This design was run with a modified .lib file in place of the original IHP SG13G2 PDK's. Gate delays, capacitances and power were changed (see the excerpt below), so these are not the results of the original IHP SG13G2. The PDK's .lef, .gds and wire RC files are unchanged.

===== config.mk =====
export PLATFORM = ihp-sg13g2
export DESIGN_NAME = instr_encoder_loader
export DESIGN_NICKNAME = d
export VERILOG_FILES = /design/src/rtl/instr_encoder_loader.sv
export SDC_FILE = /design/constraint.sdc
export NUM_CORES = 1
export LEC_CHECK = 0
export BUFFER_PORTS_ARGS = -buffer_cell sg13g2_buf_1
export CAP_MARGIN = 20
export CORE_MARGIN = 20
export CORE_UTILIZATION = 48
export DETAILED_ROUTE_END_ITERATION = 7
export LIB_FILES = /design/modified/sg13g2_stdcell_typ_1p20V_25C.lib
export MAX_ROUTING_LAYER = Metal4
export PLACE_DENSITY = 0.79
export SLEW_MARGIN = 15
export SYNTH_ARGS = -nofsm -noshare
export SYNTH_HDL_FRONTEND = slang
export SYNTH_SLANG_ARGS = --single-unit

===== constraint.sdc =====
create_clock -name clock -period 1.8 [get_ports clock]
set_clock_uncertainty 0.15 [all_clocks]
set_input_delay 0.36 -clock clock [delete_from_list [all_inputs] [get_ports clock]]
set_output_delay 0.36 -clock clock [all_outputs]
set_load 0.01 [all_outputs]

===== src/rtl/instr_encoder_loader.sv =====
// Encoder side of the instruction decoder: builds RV32I words from field-level requests and
// writes them sequentially into instruction memory. Define ENC_READBACK_EN for a readback check.
module instr_encoder_loader #(
    parameter int unsigned       ADDR_W    = 32,
    parameter logic [ADDR_W-1:0] BASE_ADDR = '0,
    parameter int unsigned       DEPTH     = 64,
    parameter logic [31:0]       TERM_WORD = 32'hFFFF_FFFF,
    localparam int unsigned      CNT_W     = $clog2(DEPTH) + 1
) (
    input  logic              clock,
    input  logic              rst,
    input  logic              req_valid,
    output logic              req_ready,
    input  logic [2:0]        req_kind,
    input  logic [1:0]        req_op,
    input  logic [4:0]        req_rd,
    input  logic [4:0]        req_rs1,
    input  logic [4:0]        req_rs2,
    input  logic [12:0]       req_imm,
    input  logic [31:0]       mem_rdata,
    output logic              mem_we,
    output logic [ADDR_W-1:0] mem_addr,
    output logic [31:0]       mem_wdata,
    output logic [CNT_W-1:0]  word_count,
    output logic              done,
    output logic              err,
    output logic [2:0]        err_code
);

    localparam logic [2:0] ST_IDLE   = 3'd0;
    localparam logic [2:0] ST_ENCODE = 3'd1;
    localparam logic [2:0] ST_SETUP  = 3'd2;
    localparam logic [2:0] ST_WRITE  = 3'd3;
    localparam logic [2:0] ST_DONE   = 3'd4;
`ifdef ENC_READBACK_EN
    localparam logic [2:0] ST_VERIFY = 3'd5;
`endif

    localparam logic [2:0] KIND_R   = 3'd0;
    localparam logic [2:0] KIND_I   = 3'd1;
    localparam logic [2:0] KIND_LW  = 3'd2;
    localparam logic [2:0] KIND_SW  = 3'd3;
    localparam logic [2:0] KIND_BEQ = 3'd4;
    localparam logic [2:0] KIND_END = 3'd5;

    localparam logic [1:0] OP_SUB = 2'd1;
    localparam logic [1:0] OP_AND = 2'd2;
    localparam logic [1:0] OP_OR  = 2'd3;

    localparam logic [2:0] ERR_NONE  = 3'd0;
    localparam logic [2:0] ERR_KIND  = 3'd1;
    localparam logic [2:0] ERR_RANGE = 3'd2;
    localparam logic [2:0] ERR_ODD   = 3'd3;
    localparam logic [2:0] ERR_FULL  = 3'd4;
`ifdef ENC_READBACK_EN
    localparam logic [2:0] ERR_RDBK  = 3'd5;
`endif

    localparam logic [6:0] OPC_R   = 7'b0110011;
    localparam logic [6:0] OPC_I   = 7'b0010011;
    localparam logic [6:0] OPC_LW  = 7'b0000011;
    localparam logic [6:0] OPC_SW  = 7'b0100011;
    localparam logic [6:0] OPC_BEQ = 7'b1100011;

    logic [2:0]       state_q, state_d;
    logic [2:0]       kind_q, kind_d;
    logic [1:0]       op_q, op_d;
    logic [4:0]       rd_q, rd_d;
    logic [4:0]       rs1_q, rs1_d;
    logic [4:0]       rs2_q, rs2_d;
    logic [12:0]      imm_q, imm_d;
    logic [31:0]      wdata_q, wdata_d;
    logic [CNT_W-1:0] count_q, count_d;
    logic             done_q, done_d;
    logic             err_q, err_d;
    logic [2:0]       code_q, code_d;
    logic             we_q, we_d;

    logic [2:0]  f3_alu;
    logic [6:0]  f7_alu;
    logic        imm_fits12;
    logic        beq_in_range;
    logic        is_full;
    logic        kind_illegal;
    logic [2:0]  enc_code;
    logic [31:0] enc_word;
    logic [31:0] word_r;
    logic [31:0] word_i;
    logic [31:0] word_lw;
    logic [31:0] word_sw;
    logic [31:0] word_beq;

    // Field encodings shared by R and I forms: op 1 selects SUB for R and is illegal for I.
    always_comb begin
        f3_alu = 3'b000;
        f7_alu = 7'b0000000;
        case (op_q)
            OP_SUB:  f7_alu = 7'b0100000;
            OP_AND:  f3_alu = 3'b111;
            OP_OR:   f3_alu = 3'b110;
            default: f3_alu = 3'b000;
        endcase
    end

    assign word_r   = {f7_alu, rs2_q, rs1_q, f3_alu, rd_q, OPC_R};
    assign word_i   = {imm_q[11:0], rs1_q, f3_alu, rd_q, OPC_I};
    assign word_lw  = {imm_q[11:0], rs1_q, 3'b010, rd_q, OPC_LW};
    assign word_sw  = {imm_q[11:5], rs2_q, rs1_q, 3'b010, imm_q[4:0], OPC_SW};
    assign word_beq = {imm_q[12], imm_q[10:5], rs2_q, rs1_q, 3'b000, imm_q[4:1], imm_q[11],
                       OPC_BEQ};

    // A 13-bit value fits in 12 signed bits when its two top bits agree.
    assign imm_fits12   = (imm_q[12] == imm_q[11]);
    assign beq_in_range = (imm_q != 13'h0FFF);
    assign is_full      = (count_q == CNT_W'(DEPTH - 1));
    assign kind_illegal = (kind_q > KIND_END) || ((kind_q == KIND_I) && (op_q == OP_SUB));

    always_comb begin
        enc_code = ERR_NONE;
        if (kind_illegal) begin
            enc_code = ERR_KIND;
        end else if (is_full && (kind_q != KIND_END)) begin
            enc_code = ERR_FULL;
        end else if (((kind_q == KIND_I) || (kind_q == KIND_LW) || (kind_q == KIND_SW))
                     && !imm_fits12) begin
            enc_code = ERR_RANGE;
        end else if ((kind_q == KIND_BEQ) && !beq_in_range) begin
            enc_code = ERR_RANGE;
        end else if ((kind_q == KIND_BEQ) && imm_q[0]) begin
            enc_code = ERR_ODD;
        end
    end

    always_comb begin
        enc_word = '0;
        case (kind_q)
            KIND_R:   enc_word = word_r;
            KIND_I:   enc_word = word_i;
            KIND_LW:  enc_word = word_lw;
            KIND_SW:  enc_word = word_sw;
            KIND_BEQ: enc_word = word_beq;
            KIND_END: enc_word = TERM_WORD;
            default:  enc_word = '0;
        endcase
    end

    always_comb begin
        state_d = state_q;
        kind_d  = kind_q;
        op_d    = op_q;
        rd_d    = rd_q;
        rs1_d   = rs1_q;
        rs2_d   = rs2_q;
        imm_d   = imm_q;
        wdata_d = wdata_q;
        count_d = count_q;
        done_d  = done_q;
        err_d   = 1'b0;
        code_d  = code_q;
        we_d    = 1'b0;
        case (state_q)
            ST_IDLE: begin
                if (req_valid && req_ready) begin
                    kind_d  = req_kind;
                    op_d    = req_op;
                    rd_d    = req_rd;
                    rs1_d   = req_rs1;
                    rs2_d   = req_rs2;
                    imm_d   = req_imm;
                    code_d  = ERR_NONE;
                    state_d = ST_ENCODE;
                end
            end
            ST_ENCODE: begin
                if (enc_code != ERR_NONE) begin
                    err_d   = 1'b1;
                    code_d  = enc_code;
                    state_d = ST_IDLE;
                end else begin
                    wdata_d = enc_word;
                    state_d = ST_SETUP;
                end
            end
            // Address and data are stable for a full cycle before the strobe.
            ST_SETUP: begin
                we_d    = 1'b1;
                state_d = ST_WRITE;
            end
            ST_WRITE: begin
`ifdef ENC_READBACK_EN
                state_d = ST_VERIFY;
`else
                count_d = count_q + CNT_W'(1);
                if (kind_q == KIND_END) begin
                    done_d  = 1'b1;
                    state_d = ST_DONE;
                end else begin
                    state_d = ST_IDLE;
                end
`endif
            end
`ifdef ENC_READBACK_EN
            // mem_addr still points at the word just written since count is not yet bumped.
            ST_VERIFY: begin
                count_d = count_q + CNT_W'(1);
                if (mem_rdata != wdata_q) begin
                    err_d  = 1'b1;
                    code_d = ERR_RDBK;
                end
                if (kind_q == KIND_END) begin
                    done_d  = 1'b1;
                    state_d = ST_DONE;
                end else begin
                    state_d = ST_IDLE;
                end
            end
`endif
            ST_DONE: state_d = ST_DONE;
            default: state_d = ST_IDLE;
        endcase
    end

    always_ff @(posedge clock) begin
        if (!rst) begin
            state_q <= ST_IDLE;
            kind_q  <= '0;
            op_q    <= '0;
            rd_q    <= '0;
            rs1_q   <= '0;
            rs2_q   <= '0;
            imm_q   <= '0;
            wdata_q <= '0;
            count_q <= '0;
            done_q  <= 1'b0;
            err_q   <= 1'b0;
            code_q  <= ERR_NONE;
            we_q    <= 1'b0;
        end else begin
            state_q <= state_d;
            kind_q  <= kind_d;
            op_q    <= op_d;
            rd_q    <= rd_d;
            rs1_q   <= rs1_d;
            rs2_q   <= rs2_d;
            imm_q   <= imm_d;
            wdata_q <= wdata_d;
            count_q <= count_d;
            done_q  <= done_d;
            err_q   <= err_d;
            code_q  <= code_d;
            we_q    <= we_d;
        end
    end

`ifndef ENC_READBACK_EN
    logic unused_rdata;
    assign unused_rdata = ^mem_rdata;
`endif

    assign req_ready  = (state_q == ST_IDLE) && !done_q;
    assign mem_we     = we_q;
    assign mem_addr   = BASE_ADDR + (ADDR_W'(count_q) << 2);
    assign mem_wdata  = wdata_q;
    assign word_count = count_q;
    assign done       = done_q;
    assign err        = err_q;
    assign err_code   = code_q;

endmodule

===== ihp-sg13g2_excerpts/config.mk =====
# From ihp-sg13g2/config.mk (excerpt)
# A value set with ?= is a default, which the design's own settings replace.
export DONT_USE_CELLS += \
sg13g2_lgcp_1 \
sg13g2_sighold \
sg13g2_slgcp_1 \
sg13g2_dfrbp_2
export MIN_ROUTING_LAYER    ?= Metal2
export MAX_ROUTING_LAYER    ?= Metal5

===== ihp-sg13g2_excerpts/tech.lef =====
# From ihp-sg13g2/lef/sg13g2_tech.lef (excerpt)
LAYER Metal2
  TYPE ROUTING ;
  DIRECTION VERTICAL ;
  PITCH 0.48 ;
  WIDTH 0.20 ;
END Metal2
LAYER Metal3
  TYPE ROUTING ;
  DIRECTION HORIZONTAL ;
  PITCH 0.42 ;
  WIDTH 0.20 ;
END Metal3
LAYER Metal4
  TYPE ROUTING ;
  DIRECTION VERTICAL ;
  PITCH 0.48 ;
  WIDTH 0.20 ;
END Metal4
LAYER Metal5
  TYPE ROUTING ;
  DIRECTION HORIZONTAL ;
  PITCH 0.42 ;
  WIDTH 0.20 ;
END Metal5
# From ihp-sg13g2/lef/sg13g2_stdcell.lef (excerpt)
SITE CoreSite
  CLASS CORE ;
  SIZE 0.48 BY 3.78 ;
END CoreSite

===== ihp-sg13g2_excerpts/setRC.tcl =====
# From ihp-sg13g2/setRC.tcl (excerpt)
# Resistance in kohm and capacitance in pF, per um of wire. Final timing uses extracted values instead.
set_layer_rc -layer Metal2 -resistance 2.53519E-03 -capacitance 1.69121E-04
set_layer_rc -layer Metal3 -resistance 1.54329E-03 -capacitance 1.82832E-04
set_layer_rc -layer Metal4 -resistance 6.31424E-04 -capacitance 1.66454E-04
set_layer_rc -layer Metal5 -resistance 6.84051E-04 -capacitance 8.57431E-05
set_wire_rc -signal -resistance 2.07259E-03 -capacitance 1.73072E-04
set_wire_rc -clock -resistance 2.48603E-03 -capacitance 1.44812E-04

===== ihp-sg13g2_excerpts/modified/cells.lib =====
/* modified .lib: these are not the original PDK's values */
/* Excerpt of the modified library that the flow read. Cells: for some kinds of gate, the type with
   the most instances after synthesis of run 1. Some cells of the worst setup path after synthesis
   of run 1 are included. Delay tables are given for some arcs of that path, cut to the rows and
   columns near its slews and loads. The other tables are samples, cut to their first index points.
   Other cells, attributes and tables are omitted. */
/* /design/modified/sg13g2_stdcell_typ_1p20V_25C.lib (modified) */
library (sg13g2_stdcell_typ_1p20V_25C) {
  delay_model : table_lookup;
  capacitive_load_unit (1,pf);
  leakage_power_unit : "1pW";
  time_unit : "1ns";
  voltage_unit : "1V";
  nom_voltage : 1.2;
  power_lut_template (POWER_7x7ds1) {
    variable_1 : input_transition_time;
    variable_2 : total_output_net_capacitance;
  }
  lu_table_template (TIMING_DELAY_7x7ds1) {
    variable_1 : input_net_transition;
    variable_2 : total_output_net_capacitance;
  }
  power_lut_template (passive_POWER_7x1ds1) {
    variable_1 : input_transition_time;
  }
  cell (sg13g2_a21oi_1) {
    area : 9.072;
    cell_leakage_power : 107.608;
    pin (Y) {
      direction : "output";
      function : "!((A1*A2)+B1)";
      max_capacitance : 0.3;
      timing () {
        related_pin : "A1";
        timing_sense : negative_unate;
        timing_type : combinational;
        cell_rise (TIMING_DELAY_7x7ds1) {
          index_1 ("0.0186, 0.0966, 0.174");
          index_2 ("0.001, 0.0234, 0.039");
          values ( \
            "0.0483175, 0.184064, 0.276798", \
            "0.0748272, 0.217497, 0.310668", \
            "0.0893387, 0.245606, 0.339962" \
          );
        }
      }
    }
    pin (A1) {
      direction : "input";
      capacitance : 0.0030742;
    }
    pin (A2) {
      direction : "input";
      capacitance : 0.00311048;
    }
    pin (B1) {
      direction : "input";
      capacitance : 0.00293586;
    }
  }
  cell (sg13g2_and2_1) {
    area : 9.072;
    cell_leakage_power : 121.097;
    pin (X) {
      direction : "output";
      function : "(A*B)";
      max_capacitance : 0.3;
      timing () {
        related_pin : "A";
        timing_sense : positive_unate;
        timing_type : combinational;
        cell_fall (TIMING_DELAY_7x7ds1) {
          index_1 ("0.0186, 0.0966");
          index_2 ("0.001, 0.0234");
          values ( \
            "0.0569443, 0.113421", \
            "0.0908369, 0.148721" \
          );
        }
      }
    }
    pin (A) {
      direction : "input";
      capacitance : 0.00233916;
    }
    pin (B) {
      direction : "input";
      capacitance : 0.00233323;
    }
  }
  cell (sg13g2_buf_1) {
    area : 7.2576;
    cell_leakage_power : 153.341;
    pin (X) {
      direction : "output";
      function : "A";
      max_capacitance : 0.3;
      internal_power () {
        related_pin : "A";
        rise_power (POWER_7x7ds1) {
          index_1 ("0.0186, 0.0966, 0.174");
          index_2 ("0.001, 0.0234");
          values ( \
            "0.00457154, 0.00489954", \
            "0.00435444, 0.00462329", \
            "0.00438483, 0.00458206" \
          );
        }
      }
    }
    pin (A) {
      direction : "input";
      capacitance : 0.00289714;
    }
  }
  cell (sg13g2_buf_16) {
    area : 45.36;
    pin (X) {
      direction : "output";
      function : "A";
      max_capacitance : 4.8;
      timing () {
        related_pin : "A";
        timing_sense : positive_unate;
        timing_type : combinational;
        cell_fall (TIMING_DELAY_7x7ds1) {
          index_1 ("0.0186, 0.0966");
          index_2 ("0.001, 0.3744");
          values ( \
            "0.068804, 0.14122", \
            "0.109171, 0.182998" \
          );
        }
      }
    }
    pin (A) {
      direction : "input";
      capacitance : 0.0218239;
    }
  }
  cell (sg13g2_dfrbpq_1) {
    area : 48.9888;
    cell_leakage_power : 362.466;
    pin (Q) {
      direction : "output";
      function : "IQ";
      max_capacitance : 0.3;
      timing () {
        related_pin : "CLK";
        timing_sense : non_unate;
        timing_type : rising_edge;
        cell_fall (TIMING_DELAY_7x7ds1) {
          index_1 ("0.0186, 0.0966, 0.174");
          index_2 ("0.001, 0.0234");
          values ( \
            "0.168171, 0.227939", \
            "0.209164, 0.26907", \
            "0.236723, 0.296597" \
          );
        }
      }
    }
    pin (CLK) {
      direction : "input";
      capacitance : 0.00307434;
      internal_power () {
        rise_power (passive_POWER_7x1ds1) {
          index_1 ("0.0186, 0.0966");
          values ( \
            "0.00563387, 0.00543685" \
          );
        }
      }
    }
    pin (D) {
      direction : "input";
      capacitance : 0.00157578;
    }
    pin (RESET_B) {
      direction : "input";
      capacitance : 0.00564619;
    }
    ff (IQ,IQN) {
      clear : "RESET_B'";
      clocked_on : "CLK";
      next_state : "D";
    }
  }
  cell (sg13g2_inv_1) {
    area : 5.4432;
    cell_leakage_power : 76.8639;
    pin (Y) {
      direction : "output";
      function : "!(A)";
      max_capacitance : 0.3;
      timing () {
        related_pin : "A";
        timing_sense : negative_unate;
        timing_type : combinational;
        cell_rise (TIMING_DELAY_7x7ds1) {
          index_1 ("0.0186, 0.0966, 0.174");
          index_2 ("0.001, 0.0234, 0.039");
          values ( \
            "0.0304358, 0.125647, 0.189643", \
            "0.0589534, 0.188521, 0.255066", \
            "0.0731998, 0.238324, 0.312631" \
          );
        }
      }
    }
    pin (A) {
      direction : "input";
      capacitance : 0.00266673;
    }
  }
  cell (sg13g2_mux2_1) {
    area : 18.144;
    cell_leakage_power : 169.974;
    pin (X) {
      direction : "output";
      function : "(!S*A0)+(S*A1)";
      max_capacitance : 0.3;
      timing () {
        related_pin : "A0";
        timing_sense : positive_unate;
        timing_type : combinational;
        cell_rise (TIMING_DELAY_7x7ds1) {
          index_1 ("0.0186, 0.0966, 0.174");
          index_2 ("0.001, 0.0234");
          values ( \
            "0.0948702, 0.179673", \
            "0.137516, 0.222718", \
            "0.166536, 0.252811" \
          );
        }
      }
    }
    pin (A0) {
      direction : "input";
      capacitance : 0.00291958;
    }
    pin (A1) {
      direction : "input";
      capacitance : 0.00302884;
    }
    pin (S) {
      direction : "input";
      capacitance : 0.00530283;
    }
  }
  cell (sg13g2_nand2_1) {
    area : 7.2576;
    cell_leakage_power : 73.9335;
    pin (Y) {
      direction : "output";
      function : "!(A*B)";
      max_capacitance : 0.3;
      timing () {
        related_pin : "A";
        timing_sense : negative_unate;
        timing_type : combinational;
        cell_rise (TIMING_DELAY_7x7ds1) {
          index_1 ("0.0186, 0.0966, 0.174");
          index_2 ("0.001, 0.0234, 0.039");
          values ( \
            "0.0247626, 0.0946777, 0.141805", \
            "0.0476391, 0.141169, 0.189977", \
            "0.0590554, 0.178006, 0.232643" \
          );
        }
      }
      internal_power () {
        related_pin : "B";
        rise_power (POWER_7x7ds1) {
          index_1 ("0.0186, 0.0966");
          index_2 ("0.001, 0.0234, 0.039");
          values ( \
            "0.00182224, 0.00196007, 0.00193701", \
            "0.00167973, 0.0018329, 0.00183776" \
          );
        }
      }
    }
    pin (A) {
      direction : "input";
      capacitance : 0.00378057;
    }
    pin (B) {
      direction : "input";
      capacitance : 0.00390134;
    }
  }
  cell (sg13g2_nor2_1) {
    area : 7.2576;
    cell_leakage_power : 53.9003;
    pin (Y) {
      direction : "output";
      function : "!(A+B)";
      max_capacitance : 0.3;
      timing () {
        related_pin : "B";
        timing_sense : negative_unate;
        timing_type : combinational;
        cell_fall (TIMING_DELAY_7x7ds1) {
          index_1 ("0.174, 0.3294");
          index_2 ("0.001, 0.0234");
          values ( \
            "0.063816, 0.180364", \
            "0.080577, 0.240504" \
          );
        }
      }
    }
    pin (A) {
      direction : "input";
      capacitance : 0.00273661;
    }
    pin (B) {
      direction : "input";
      capacitance : 0.00262715;
    }
  }
  cell (sg13g2_o21ai_1) {
    area : 9.072;
    cell_leakage_power : 88.648;
    pin (Y) {
      direction : "output";
      function : "!((A1+A2)*B1)";
      max_capacitance : 0.3;
      timing () {
        related_pin : "A1";
        timing_sense : negative_unate;
        timing_type : combinational;
        cell_rise (TIMING_DELAY_7x7ds1) {
          index_1 ("0.0186, 0.0966, 0.174");
          index_2 ("0.001, 0.0234, 0.039");
          values ( \
            "0.0989254, 0.330968, 0.489856", \
            "0.141115, 0.378927, 0.538235", \
            "0.168548, 0.419972, 0.579863" \
          );
        }
      }
    }
    pin (A1) {
      direction : "input";
      capacitance : 0.00428187;
    }
    pin (A2) {
      direction : "input";
      capacitance : 0.00424256;
    }
    pin (B1) {
      direction : "input";
      capacitance : 0.00407623;
    }
  }
  cell (sg13g2_or2_1) {
    area : 9.072;
    cell_leakage_power : 139.023;
    pin (X) {
      direction : "output";
      function : "(A+B)";
      max_capacitance : 0.3;
      timing () {
        related_pin : "A";
        timing_sense : positive_unate;
        timing_type : combinational;
        cell_fall (TIMING_DELAY_7x7ds1) {
          index_1 ("0.0186, 0.0966");
          index_2 ("0.001, 0.0234");
          values ( \
            "0.116838, 0.198294", \
            "0.153831, 0.236323" \
          );
        }
      }
    }
    pin (A) {
      direction : "input";
      capacitance : 0.00234531;
    }
    pin (B) {
      direction : "input";
      capacitance : 0.00218226;
    }
  }
  cell (sg13g2_tiehi) {
    area : 7.2576;
    cell_leakage_power : 38.3236;
    pin (L_HI) {
      direction : "output";
      function : "1";
    }
  }
  cell (sg13g2_xnor2_1) {
    area : 14.5152;
    cell_leakage_power : 225.93;
    pin (Y) {
      direction : "output";
      function : "!(A^B)";
      max_capacitance : 0.3;
      timing () {
        related_pin : "A";
        timing_sense : non_unate;
        timing_type : combinational;
        cell_rise (TIMING_DELAY_7x7ds1) {
          index_1 ("0.0186, 0.0966");
          index_2 ("0.001, 0.0234");
          values ( \
            "0.0538521, 0.184551", \
            "0.0811184, 0.216397" \
          );
        }
      }
    }
    pin (A) {
      direction : "input";
      capacitance : 0.00522826;
    }
    pin (B) {
      direction : "input";
      capacitance : 0.00473213;
    }
  }
}

The following results are with the modified .lib, not the original.
Yosys cells after proc, flatten, opt, wreduce, memory -nomap -nowiden
Index checks and enable logic that the tools add are counted.

storage, ports and cells
  bits in registers = 81
  latch bits = 0
  bits in writable memories = 0
  bits in read-only memories = 0
  input bits = 68
  output and inout port bits = 78
  word-level logic and storage cells = 73
  memories = 0

operators by class
  add/subtract/negate cells = 1
  multipliers = 0
  div/mod/pow operators = 0
  magnitude comparators = 1
  eq/ne operators = 18
  shift-type cells = 0
  mux-type cells = 17
  bitwise gates (word level) = 1
  reductions and logical operators = 22

operator list
  operator                                                 count
  one-hot mux 32 bit (6 select lines)                      1
  two-way mux 3 bit                                        6
  one-hot mux 3 bit (5 select lines)                       1
  inequality test 13 x 12 -> 1 bit, second input constant  1
  equality test 3 x 2 -> 1 bit, second input constant      4
  one-hot mux 3 bit (2 select lines)                       2
  equality test 3 bit, second input constant               3
  two-way mux 2 bit                                        4
  AND reduction 2 bit                                      4
  adder 7 x 1 -> 7 bit, second input constant              1
  equality test 7 x 6 -> 1 bit, second input constant      1
  logical AND 1 bit                                        7
  equality test 3 x 1 -> 1 bit, second input constant      2
  logical NOT 3 bit                                        2
  two-way mux 6 bit                                        1
  equality test 2 bit, second input constant               2
  inequality test 2 bit, second input constant             2
  greater-than comparator 3 bit, second input constant     1
  logical NOT 1 bit                                        3
  logical OR 1 bit                                         3
  inequality test 3 bit, second input constant             1
  AND reduction 3 bit                                      1
  nonzero test 3 bit                                       1
  equality test 2 x 1 -> 1 bit, second input constant      1
  other kinds (4)                                          5

Longest topological paths before layout
Gate-level depths: netlist of run 1.

  depth in word-level cells = 10
  depth in mapped cells = 11
  mapped depth without buffers = 5

Worst setup path after synthesis of run 1
Ideal clock, no wire load.

  path type = register to register
  start point = reg kind_q[1]
  end point = reg wdata_q[17], in the netlist mem_wdata[17]
  library setup time = 150 ps
  arrival = 1419 ps
  required time = 1500 ps
  setup slack = 81 ps
  stages on the path, launching flop included = 12
  path buffers = 6
  clock period less this slack = 1719 ps
  cell sequence = dfrbpq_1 buf_8 or2_1 buf_4 o21ai_1 nor2_1 buf_4 and2_1 buf_2 buf_8 buf_16 o21ai_1

between the ends
  word-level cells in the longest chain between the ends = 10
  elaborated cells on any way between the ends = 25
  classes of those cells = order compare (1); eq/ne (6); mux (6); bitwise (1); reduce/logical (11)

RTL lines
  what                                                           RTL line       source
  from (decl)                                                    66             logic [2:0] kind_q, kind_d;
  from (signal assigned)                                         240            kind_q <= kind_d;
  equality test 3 bit (tied with other cells)                    127, 129, 136
  logical AND 1 bit / logical OR 1 bit (equally long branches)   129, 124
  two-way mux 2 bit / logical OR 1 bit (equally long branches)   129, 124
  two-way mux 2 bit / logical AND 1 bit (equally long branches)  127, 125
  two-way mux 2 bit                                              124            end else if (((kind_q == KIND_I) || (kind_q == KIND_LW) || (kind_q == KIND_SW))
  two-way mux 3 bit                                              122            end else if (is_full && (kind_q != KIND_END)) begin
  two-way mux 3 bit                                              120            if (kind_illegal) begin
  nonzero test 3 bit                                             175            if (enc_code != ERR_NONE) begin
  inverter 1 bit (no source line)                                --
  AND reduction 2 bit (no source line)                           --
  to (signal assigned)                                           246            wdata_q <= wdata_d;
  to (decl)                                                      72             logic [31:0] wdata_q, wdata_d;

Several ways; a longest one is shown, not always the timed one.
A chain may end at the register's enable or synchronous reset.

Final worst setup path of run 1
  start point = reg state_q[0]
  end point = out req_ready

between the ends
  word-level cells in the longest chain between the ends = 2

RTL lines
  what                    RTL line  source
  from (decl)             65        logic [2:0] state_q, state_d;
  from (signal assigned)  239       state_q <= state_d;
  logical NOT 3 bit       260       assign req_ready = (state_q == ST_IDLE) && !done_q;
  logical AND 1 bit       260
  to (decl)               13        output logic req_ready,

Every way passes these cells.

The excerpt's cells in the synthesized netlist of run 1
instances and area
  cell                           count  total area (um2)
  nand2_1                        92     667.7
  dfrbpq_1                       79     3870.1
  buf_1                          64     464.5
  a21oi_1                        47     426.4
  o21ai_1                        44     399.2
  nor2_1                         26     188.7
  mux2_1                         14     254.0
  and2_1                         13     117.9
  inv_1                          7      38.1
  xnor2_1                        5      72.6
  or2_1                          3      27.2
  buf_16                         1      45.4
  tiehi                          1      7.3
  types not in the excerpt (17)  109    1190.2
  total                          505    7769.2

Slew, load and delay along the worst setup path after synthesis of run 1
Ideal clock, no wire load.

launch
  path type = register to register
  launch clock arrival = 0.0000 ns

arcs
  cell      timing arc  edges         input transition (ns)  load (pF)  cell delay (ns)
  dfrbpq_1  CLK -> Q    rise -> fall  0.0000                 0.0108     0.1845
  buf_8     A -> X      fall -> fall  0.0464                 0.0250     0.0924
  or2_1     A -> X      fall -> fall  0.0282                 0.0045     0.1343
  buf_4     A -> X      fall -> fall  0.0413                 0.0282     0.1006
  o21ai_1   A1 -> Y     fall -> rise  0.0401                 0.0130     0.2359
  nor2_1    B -> Y      rise -> fall  0.2465                 0.0045     0.0932
  buf_4     A -> X      fall -> fall  0.0697                 0.0233     0.1118
  and2_1    A -> X      fall -> fall  0.0372                 0.0033     0.0709
  buf_2     A -> X      fall -> fall  0.0242                 0.0153     0.0904
  buf_8     A -> X      fall -> fall  0.0399                 0.0677     0.1055
  buf_16    A -> X      fall -> fall  0.0448                 0.0416     0.0903
  o21ai_1   A1 -> Y     fall -> rise  0.0268                 0.0016     0.1092

at the end point
  arrival = 1.4188 ns
  required time = 1.5000 ns
  setup slack = 0.0812 ns

The following results are with the modified .lib, not the original.
==> flow_metrics.env, run 1 <==
export IMPL_status="complete, but fails checks"
export IMPL_violations="max-fanout violations"
export IMPL_critPathKind="flop to output port"
export IMPL_holdPathEnd="rd_q[3]$_SDFFE_PN0P_"
export IMPL_worstHoldPathCells=3
export IMPL_die_area_sq_um=27960
export IMPL_antenna_found_initial=0
export IMPL_rr_worst_depth=7
export IMPL_place_gp_congestion=0.6716
export IMPL_grt_pass1_wl_um=26720
export IMPL_grt_max_degree=17
export IMPL_antennaDiodeCount=0
export IMPL_drv_cap=0
export IMPL_insertion_delay_ns=0.42
export IMPL_fin_total_pwr_w=0.002990
export IMPL_peakVddDrop_mv=6.177
export IMPL_cts_buffers=17
export IMPL_clockBufferDepth=2
export IMPL_drv_fanout=1
export IMPL_cts_clk_slew_worst_paths_ns=0.04
export IMPL_h_tree_depth=4
export IMPL_dpl_worst_slack_ns=-0.1025
export IMPL_nets=822
export IMPL_drt_pass1_iterations=4
export IMPL_max_slew_margin=0.8887
export IMPL_core_area_sq_um=15330
export IMPL_critical_path_reg2reg_startpoint="op_q[1]$_SDFFE_PN0P_"
export IMPL_pin_count=146
export IMPL_hp_start="req_valid"
export IMPL_die_w_um=167.2
export IMPL_route_detailed_drc=0
export IMPL_synth_area_top_cells="dfrbpq_1, nand2_1, buf_1"
export IMPL_tightest_slew_ns=0.2790
export IMPL_synth_top_cell_area_share=0.4981
export IMPL_setup_viol=0
export IMPL_ys_seq_elements=79
export IMPL_via_per_inst=5.474
export IMPL_dp_hpwl_um=13740
export IMPL_critPathLaunchType="flop"
export IMPL_r2r_end="mem_wdata[17]$_SDFFE_PN0P_"
export IMPL_grt_pass1_vias=4127
export IMPL_setup_slack_ns=0.04617
export IMPL_ctsRootBufferMaster="buf_4"
export IMPL_cts_tree="built"
export IMPL_wl_um=17170
export IMPL_rrSetupSlack_ns=0.14
export IMPL_power_per_cell_area_nw_per_um2=293.6
export IMPL_fillers=773
export IMPL_gr_total_overflow=0
export IMPL_die_h_um=167.2
export IMPL_arrival_ns=1.24
export IMPL_detail_route_antenna_nets=0
export IMPL_synth_ff_type="dfrbpq_1"
export IMPL_placed_area_sq_um=9123
export IMPL_numClockSinks=79
export IMPL_avgRoutedWirePerCell_um=22.80
export IMPL_area_growth_pct=31.11
export IMPL_hp_class="input pin to flop"
export IMPL_cp_required_ns=1.29
export IMPL_fin_area_sq_um=10190
export IMPL_row_count=32
export IMPL_end_kind="output port"
export IMPL_yosysWarnings=1
export IMPL_port_buffers=88
export IMPL_start_util=0.5069
export IMPL_synth_top_area_cell="dfrbpq_1"
export IMPL_maxSlewViolCount=0
export IMPL_synth_avg_cell_area_sq_um=15.38
export IMPL_fmax_mhz=570.2
export IMPL_via_count=4122
export IMPL_seq_area_frac_synth=0.4981
export IMPL_drive_gt1_frac=0.05710
export IMPL_syn_inst=505
export IMPL_yosysUniqueCellTypes=30
export IMPL_worstPathMaxFanout=7
export IMPL_post_route_period_util=0.9744
export IMPL_drt_initial_drc_count=284
export IMPL_tns_ns=0
export IMPL_power_leakage_nw=292.7
export IMPL_taps=0
export IMPL_hold_violations=0
export IMPL_final_min_clock_period_ns=1.754
export IMPL_whs_ns=0.1350
export IMPL_track_usage=0.1150
export IMPL_netlist_area_sq_um=7769
## per-layer routing
layer | GRT usage | wire length, um
Metal4 | 0.004155 | 903
Metal5 | - | 0
Metal3 | 0.1273 | 7463
Metal2 | 0.2098 | 8803
## per-stage QoR
step / util / instances
after detailed placement: 0.5952 / 694
after CTS: 0.6580 / 745
final: 0.6645 / 753
after global placement: 0.5947 / 693
after floorplan: - / 607
after global routing: 0.6645 / 753
## worst max-delay path, stage by stage (launching register included)
cell and delay [ns]:
dfrbpq_2 0.24, nor4_2 0.29, buf_2 0.20, buf_2 0.11
## cell type report
| cell class | instances | area [sq um] | area share |
|---|---|---|---|
| Inverter | 7 | 38.10 | 0.003741 |
| Timing Repair Buffer | 201 | 1880 | 0.1845 |
| Tie cell | 104 | 754.8 | 0.07410 |
| Sequential cell | 79 | 3879 | 0.3808 |
| Multi-Input combinational cell | 344 | 3233 | 0.3174 |
| Clock buffer | 18 | 401.0 | 0.03937 |
## registers in the layout, summed over array words and instances, names as in the netlist
register / flops
mem_wdata: 30
state_q: 3
kind_q: 3
done: 1
mem_we: 1
rd_q: 5
err_code: 3
rs2_q: 5
word_count: 7
imm_q: 13
err: 1
rs1_q: 5
op_q: 2
## worst max-delay path by stage
stage / from / endpoint / slack, ns / depth (start not counted)
floorplan: kind_q[1]$_SDFFE_PN0P_ / mem_wdata[17]$_SDFFE_PN0P_ / 0.08 / 11
global placement: kind_q[1]$_SDFFE_PN0P_ / mem_wdata[16]$_SDFFE_PN0P_ / 0.12 / 7
detailed placement: kind_q[2]$_SDFFE_PN0P_ / mem_wdata[12]$_SDFFE_PN0P_ / -0.10 / 9
CTS: kind_q[0]$_SDFFE_PN0P_ / mem_wdata[16]$_SDFFE_PN0P_ / 0.001 / 7
global route: state_q[0]$_SDFFE_PN0P_ / req_ready / -0.02 / 3
finish: state_q[0]$_SDFFE_PN0P_ / req_ready / 0.05 / 3
## where the power goes
group          total (W)  switching, W  internal, W
Sequential       0.00135     0.0000647      0.00128
Clock            0.00105      0.000494     0.000552
Combinational   0.000597      0.000378     0.000220
## logic make-up (layout without fill, tap and decap cells)
kind of cell | count (synthesis) | in the layout | share of synthesized area
AO/OA/AOI/OAI | 107 | 107 | 0.1329
XOR/XNOR | 9 | 9 | 0.01681
buffers and inverters | 80 | 226 | 0.08571
flip-flops | 79 | 79 | 0.4981
multiplexers | 14 | 14 | 0.03270
other | 2 | 104 | 0.001868
AND/OR/NAND/NOR | 214 | 214 | 0.2319
## synthesized netlist by cell type, types with 2 or more instances
cell type / n
inv_1: 7
a21oi_1: 47
a221oi_1: 4
dfrbpq_1: 79
o21ai_1: 44
buf_4: 3
nand2_1: 92
and4_1: 2
a22oi_1: 2
nor2b_1: 4
or2_1: 3
buf_8: 2
buf_2: 3
xnor2_1: 5
buf_1: 64
mux2_1: 14
nor3_1: 15
nand2b_1: 15
nand3_1: 13
a21o_1: 10
xor2_1: 4
nand3b_1: 3
nand4_1: 22
and2_1: 13
nor4_1: 5
nor2_1: 26
## what timing repair did
item / in CTS / in global routing
setup endpoints to repair: 9 / 16
setup buffers: 0 / 8
endpoints found under the hold margin: 33 / 0
resized for setup: 6 / 12
pin swaps: 1 / 7
hold buffers: 33 / 0
## placed cells by master (no fill, tap or decap)
cell	count
nor3_1	15
and4_1	2
buf_2	11
tiehi	79
a21oi_1	47
nand4_1	22
dlygate4sd3_1	33
nor4_2	1
buf_4	4
nand2_1	92
xnor2_1	5
a21o_1	10
nor2_1	25
nor2_2	1
and3_1	1
a221oi_1	4
nand3_1	13
nand2b_1	15
o21ai_1	44
buf_1	150
tielo	25
buf_8	21
and2_1	13
mux2_1	14
nor4_1	4
dfrbpq_1	74
dfrbpq_2	5
inv_1	7
nor2b_1	4
nand3b_1	3
a22oi_1	2
or2_1	3
xor2_1	4
(Power assumes the default switching activity.)
==> run 2, diff against run 1 <==
--- a/config.mk
+++ b/config.mk
@@ -11,4 +11,5 @@
 export CORE_UTILIZATION = 48
 export DETAILED_ROUTE_END_ITERATION = 7
+export HOLD_SLACK_MARGIN = 0.1
 export LIB_FILES = /design/modified/sg13g2_stdcell_typ_1p20V_25C.lib
 export MAX_ROUTING_LAYER = Metal4
--- a/constraint.sdc
+++ b/constraint.sdc
@@ -3,3 +3,3 @@
 set_input_delay 0.36 -clock clock [delete_from_list [all_inputs] [get_ports clock]]
 set_output_delay 0.36 -clock clock [all_outputs]
-set_load 0.01 [all_outputs]
+set_load 0.005 [all_outputs]
The following results are with the modified .lib, not the original.
==> flow_metrics.env, run 2 (synthesized netlist as in run 1, its figures left out) <==
export IMPL_status="complete, but fails checks"
export IMPL_violations="max-fanout violations"
export IMPL_area_growth_pct=30.99
export IMPL_hp_class="input pin to flop"
export IMPL_grt_max_degree=17
export IMPL_dp_hpwl_um=13740
export IMPL_drv_fanout=1
export IMPL_tightest_slew_ns=0.2740
export IMPL_die_h_um=167.2
export IMPL_numClockSinks=79
export IMPL_nets=822
export IMPL_whs_ns=0.1347
export IMPL_via_count=4126
export IMPL_ctsRootBufferMaster="buf_4"
export IMPL_pin_count=146
export IMPL_cts_tree="built"
export IMPL_antenna_found_initial=0
export IMPL_layout_common_cells="buf_1, nand2_1, tiehi"
export IMPL_drv_cap=0
export IMPL_via_per_inst=5.479
export IMPL_critPathKind="flop to output port"
export IMPL_drt_initial_drc_count=295
export IMPL_cts_buffers=17
export IMPL_port_buffers=88
export IMPL_fin_total_pwr_w=0.002974
export IMPL_gr_total_overflow=0
export IMPL_clockBufferDepth=2
export IMPL_max_slew_margin=0.8907
export IMPL_peakVddDrop_mv=6.177
export IMPL_critPathLaunchType="flop"
export IMPL_hold_violations=0
export IMPL_post_route_period_util=0.9721
export IMPL_wl_metal4_um=921
export IMPL_die_area_sq_um=27960
export IMPL_taps=0
export IMPL_fmax_mhz=571.5
export IMPL_use_metal3=0.1273
export IMPL_grt_pass1_wl_um=26720
export IMPL_power_leakage_nw=292.8
export IMPL_drive_gt1_frac=0.05445
export IMPL_maxSlewViolCount=0
export IMPL_arrival_ns=1.24
export IMPL_wl_metal3_um=7467
export IMPL_grtUsagemetal2=0.2098
export IMPL_busiest_layer="Metal2"
export IMPL_rsz0062_at_grt="yes"
export IMPL_die_w_um=167.2
export IMPL_track_usage=0.1150
export IMPL_post_route_util=0.6639
export IMPL_h_tree_depth=4
export IMPL_insertion_delay_ns=0.42
export IMPL_wl_um=17180
export IMPL_grt_pass1_vias=4127
export IMPL_use_metal4=0.004155
export IMPL_drt_pass1_iterations=4
export IMPL_route_detailed_drc=0
export IMPL_final_min_clock_period_ns=1.750
export IMPL_detail_route_antenna_nets=0
export IMPL_worstPathMaxFanout=7
export IMPL_start_util=0.5069
export IMPL_largest_reg_flops=30
export IMPL_place_gp_congestion=0.6716
export IMPL_cts_clk_slew_worst_paths_ns=0.04
export IMPL_setup_viol=0
export IMPL_drt_metal2_wl_um=8794
export IMPL_antennaDiodeCount=0
export IMPL_avgRoutedWirePerCell_um=22.82
export IMPL_row_count=32
export IMPL_power_per_cell_area_nw_per_um2=292.3
export IMPL_cp_required_ns=1.29
export IMPL_end_kind="output port"
export IMPL_final_common_cell="buf_1"
export IMPL_core_area_sq_um=15330
run 2: area by class of cell:
class	instances	area, sq um
clock buffer	18	401.0
fill	772	5151
inverter	7	38.10
multi-input combinational	344	3233
sequential	79	3877
tie	104	754.8
timing repair buffer	201	1872
run 2: where the power goes:
group          switching, W  internal [W]
Sequential        0.0000650       0.00128
Combinational      0.000363      0.000218
Clock              0.000494      0.000552
Total              0.000922       0.00205
run 2: layer usage:
metal   vias up  share of wire
Metal5        -              0
Metal3      148           0.43
Metal1     2151              -
Metal2     1827           0.51
Metal4        0          0.054
run 2: critical path, stage by stage (launching register included):
cell	delay [ns]
dfrbpq_2	0.24
nor4_2	0.29
buf_2	0.19
buf_1	0.10
run 2: what timing repair did:
item	CTS	global route
setup buffers	0	8
setup endpoints to repair	9	16
resized for setup	5	10
hold buffers	33	0
pin swaps	1	6
hold endpoints to repair	33	0
run 2: path summary, 6_finish.rpt:
check,from,to,slack [ns],depth (start not counted)
setup / recovery,state_q[0]$_SDFFE_PN0P_,req_ready,0.05,3
hold / removal,req_valid,rd_q[3]$_SDFFE_PN0P_,0.13,3
setup reg to reg,op_q[0]$_SDFFE_PN0P_,mem_wdata[7]$_SDFFE_PN0P_,0.10,9
hold reg to reg,mem_wdata[1]$_SDFFE_PN0P_,mem_wdata[1]$_SDFFE_PN0P_,0.19,2
run 2: through the flow:
step,area (sq um),TNS [ns],std cells,setup slack (ns)
2_1_floorplan,8510,0,607,0.08115
3_3_place_gp,9116,0,693,0.1250
3_5_place_dp,9123,-0.5048,694,-0.1025
4_1_cts,10080,0,745,0.001403
5_1_grt,10180,-0.04599,753,-0.02455
6_report,10180,0,753,0.05024
==> run 3, diff against run 2 <==
Settings changed: PLACE_DENSITY 0.79 to not set, PLACE_DENSITY_LB_ADDON set to 0.2.
The following results are with the modified .lib, not the original.
==> flow_metrics.env, run 3 (synthesized netlist as in run 1, its figures left out) <==
export IMPL_status="complete, but fails checks"
export IMPL_violations="max-fanout violations"
export IMPL_power_leakage_nw=289.4
export IMPL_route_detailed_drc=0
export IMPL_insertion_delay_ns=0.41
export IMPL_maxSlewViolCount=0
export IMPL_via_count=3984
export IMPL_drive_gt1_frac=0.06693
export IMPL_dp_cells=699
export IMPL_rrSetupSlack_ns=0.10
export IMPL_setup_slack_ns=0.1027
export IMPL_grt_max_degree=17
export IMPL_cp_required_ns=1.89
export IMPL_largest_reg_flops=30
export IMPL_ctsRootBufferMaster="buf_4"
export IMPL_avgRoutedWirePerCell_um=22.19
export IMPL_place_gp_congestion=0.6960
export IMPL_die_h_um=167.2
export IMPL_antennaDiodeCount=0
export IMPL_h_tree_depth=4
export IMPL_cts_tree="built"
export IMPL_final_min_clock_period_ns=1.697
export IMPL_end_kind="flop"
export IMPL_crit_chain="buf_2 -> buf_1 -> buf_1 -> nand2b_1 -> o21ai_1 -> a221oi_1 -> nand3_1 -> o21ai_1"
export IMPL_area_growth_pct=33.00
export IMPL_detail_route_antenna_nets=0
export IMPL_fin_cells=762
export IMPL_nets=831
export IMPL_pin_count=146
export IMPL_via_per_inst=5.228
export IMPL_drv_cap=0
export IMPL_critPathLaunchType="flop"
export IMPL_fillers=775
export IMPL_power_per_cell_area_nw_per_um2=289.1
export IMPL_taps=0
export IMPL_hp_class="input pin to flop"
export IMPL_die_area_sq_um=27960
export IMPL_start_util=0.5069
export IMPL_die_w_um=167.2
export IMPL_fmax_mhz=589.2
export IMPL_peakVddDrop_mv=10.35
export IMPL_drv_fanout=1
export IMPL_cts_buffers=17
export IMPL_slowest_delay_ns=0.21
export IMPL_dpl_worst_slack_ns=-0.01552
export IMPL_max_slew_margin=0.8923
export IMPL_row_count=32
export IMPL_gr_total_overflow=0
export IMPL_rsz0062_at_grt="yes"
export IMPL_port_buffers=88
export IMPL_clockBufferDepth=2
export IMPL_layout_common_cells="buf_1, nand2_1, tiehi"
export IMPL_critPathKind="flop to flop"
export IMPL_setup_viol=0
export IMPL_final_common_cell="buf_1"
export IMPL_drt_pass1_iterations=4
export IMPL_wl_um=16910
export IMPL_cpMaxStageDelayCell="dfrbpq_1"
export IMPL_core_area_sq_um=15330
export IMPL_post_route_period_util=0.9430
export IMPL_antenna_found_initial=0
export IMPL_cts_clk_slew_worst_paths_ns=0.04
export IMPL_grt_pass1_vias=4119
export IMPL_track_usage=0.1142
export IMPL_arrival_ns=1.79
export IMPL_cp_top_family="buffers and inverters"
export IMPL_tightest_slew_ns=0.2699
export IMPL_crit_buf_inv=3
export IMPL_drt_initial_drc_count=223
export IMPL_numClockSinks=79
export IMPL_dp_hpwl_um=13420
export IMPL_hold_violations=0
export IMPL_worstPathMaxFanout=7
export IMPL_grt_pass1_wl_um=26560
run 3: cell types whose count changed in the layout (fill, tap and decap cells not counted), sizes merged:
cell / change
buf: +9
run 3: power by group:
group          total (W)  switching, W  internal [W]
clock network    0.00105      0.000494      0.000551
logic           0.000602      0.000366      0.000236
registers        0.00134     0.0000586       0.00128
run 3: metal layers:
| metal | wire length (um) | global-route usage |
|---|---|---|
| Metal2 | 8406 | 0.2019 |
| Metal3 | 7851 | 0.1346 |
| Metal4 | 654 | 0 |
| Metal5 | 0 | - |
run 3: per-stage QoR:
step | total power (W) | hold WS, ns | TNS (ns) | instance area, sq um | util
final | 0.002987 | 0.1314 | 0 | 10330 | 0.6741
after global routing | 0.003162 | 0.1173 | -0.03579 | 10330 | 0.6741
after CTS | 0.002979 | 0.1021 | 0 | 10210 | 0.6661
after detailed placement | 0.001879 | 0.1769 | -0.01851 | 9250 | 0.6035
after global placement | 0.001861 | 0.1753 | 0 | 9243 | 0.6030
after floorplan | 0.001704 | 0.1557 | 0 | 8510 | -
run 3: area by class of cell:
| type | instances | area (sq um) | share of cell area |
|---|---|---|---|
| sequential | 79 | 3872 | 0.3747 |
| multi-input combinational | 344 | 3242 | 0.3138 |
| timing repair buffer | 210 | 2025 | 0.1960 |
| tie | 104 | 754.8 | 0.07305 |
| clock buffer | 18 | 401.0 | 0.03881 |
| inverter | 7 | 38.10 | 0.003687 |
run 3: repair_timing:
action / 4_1_cts / 5_1_grt
endpoints found under the hold margin: 33 / 0
resized for setup: 3 / 10
hold buffers: 33 / 0
gates cloned: 0 / 0
setup endpoints to repair: 10 / 25
pin swaps: 1 / 8
setup buffers: 0 / 12
run 3: final timing paths:
check                              start                         end  cells after the start
hold reg to reg    rs1_q[2]$_SDFFE_PN0P_       rs1_q[2]$_SDFFE_PN0P_                      2
hold / removal                 req_valid        rd_q[2]$_SDFFE_PN0P_                      3
setup reg to reg  kind_q[2]$_SDFFE_PN0P_  mem_wdata[30]$_SDFFE_PN0P_                      8
setup / recovery  kind_q[2]$_SDFFE_PN0P_  mem_wdata[30]$_SDFFE_PN0P_                      8
run 3: tightest hold or removal path, delay by kind of cell:
kind / cells / cell delay, ns
compound gates: 1 / 0.06
simple gates: 1 / 0.08
buf+inv: 1 / 0.15
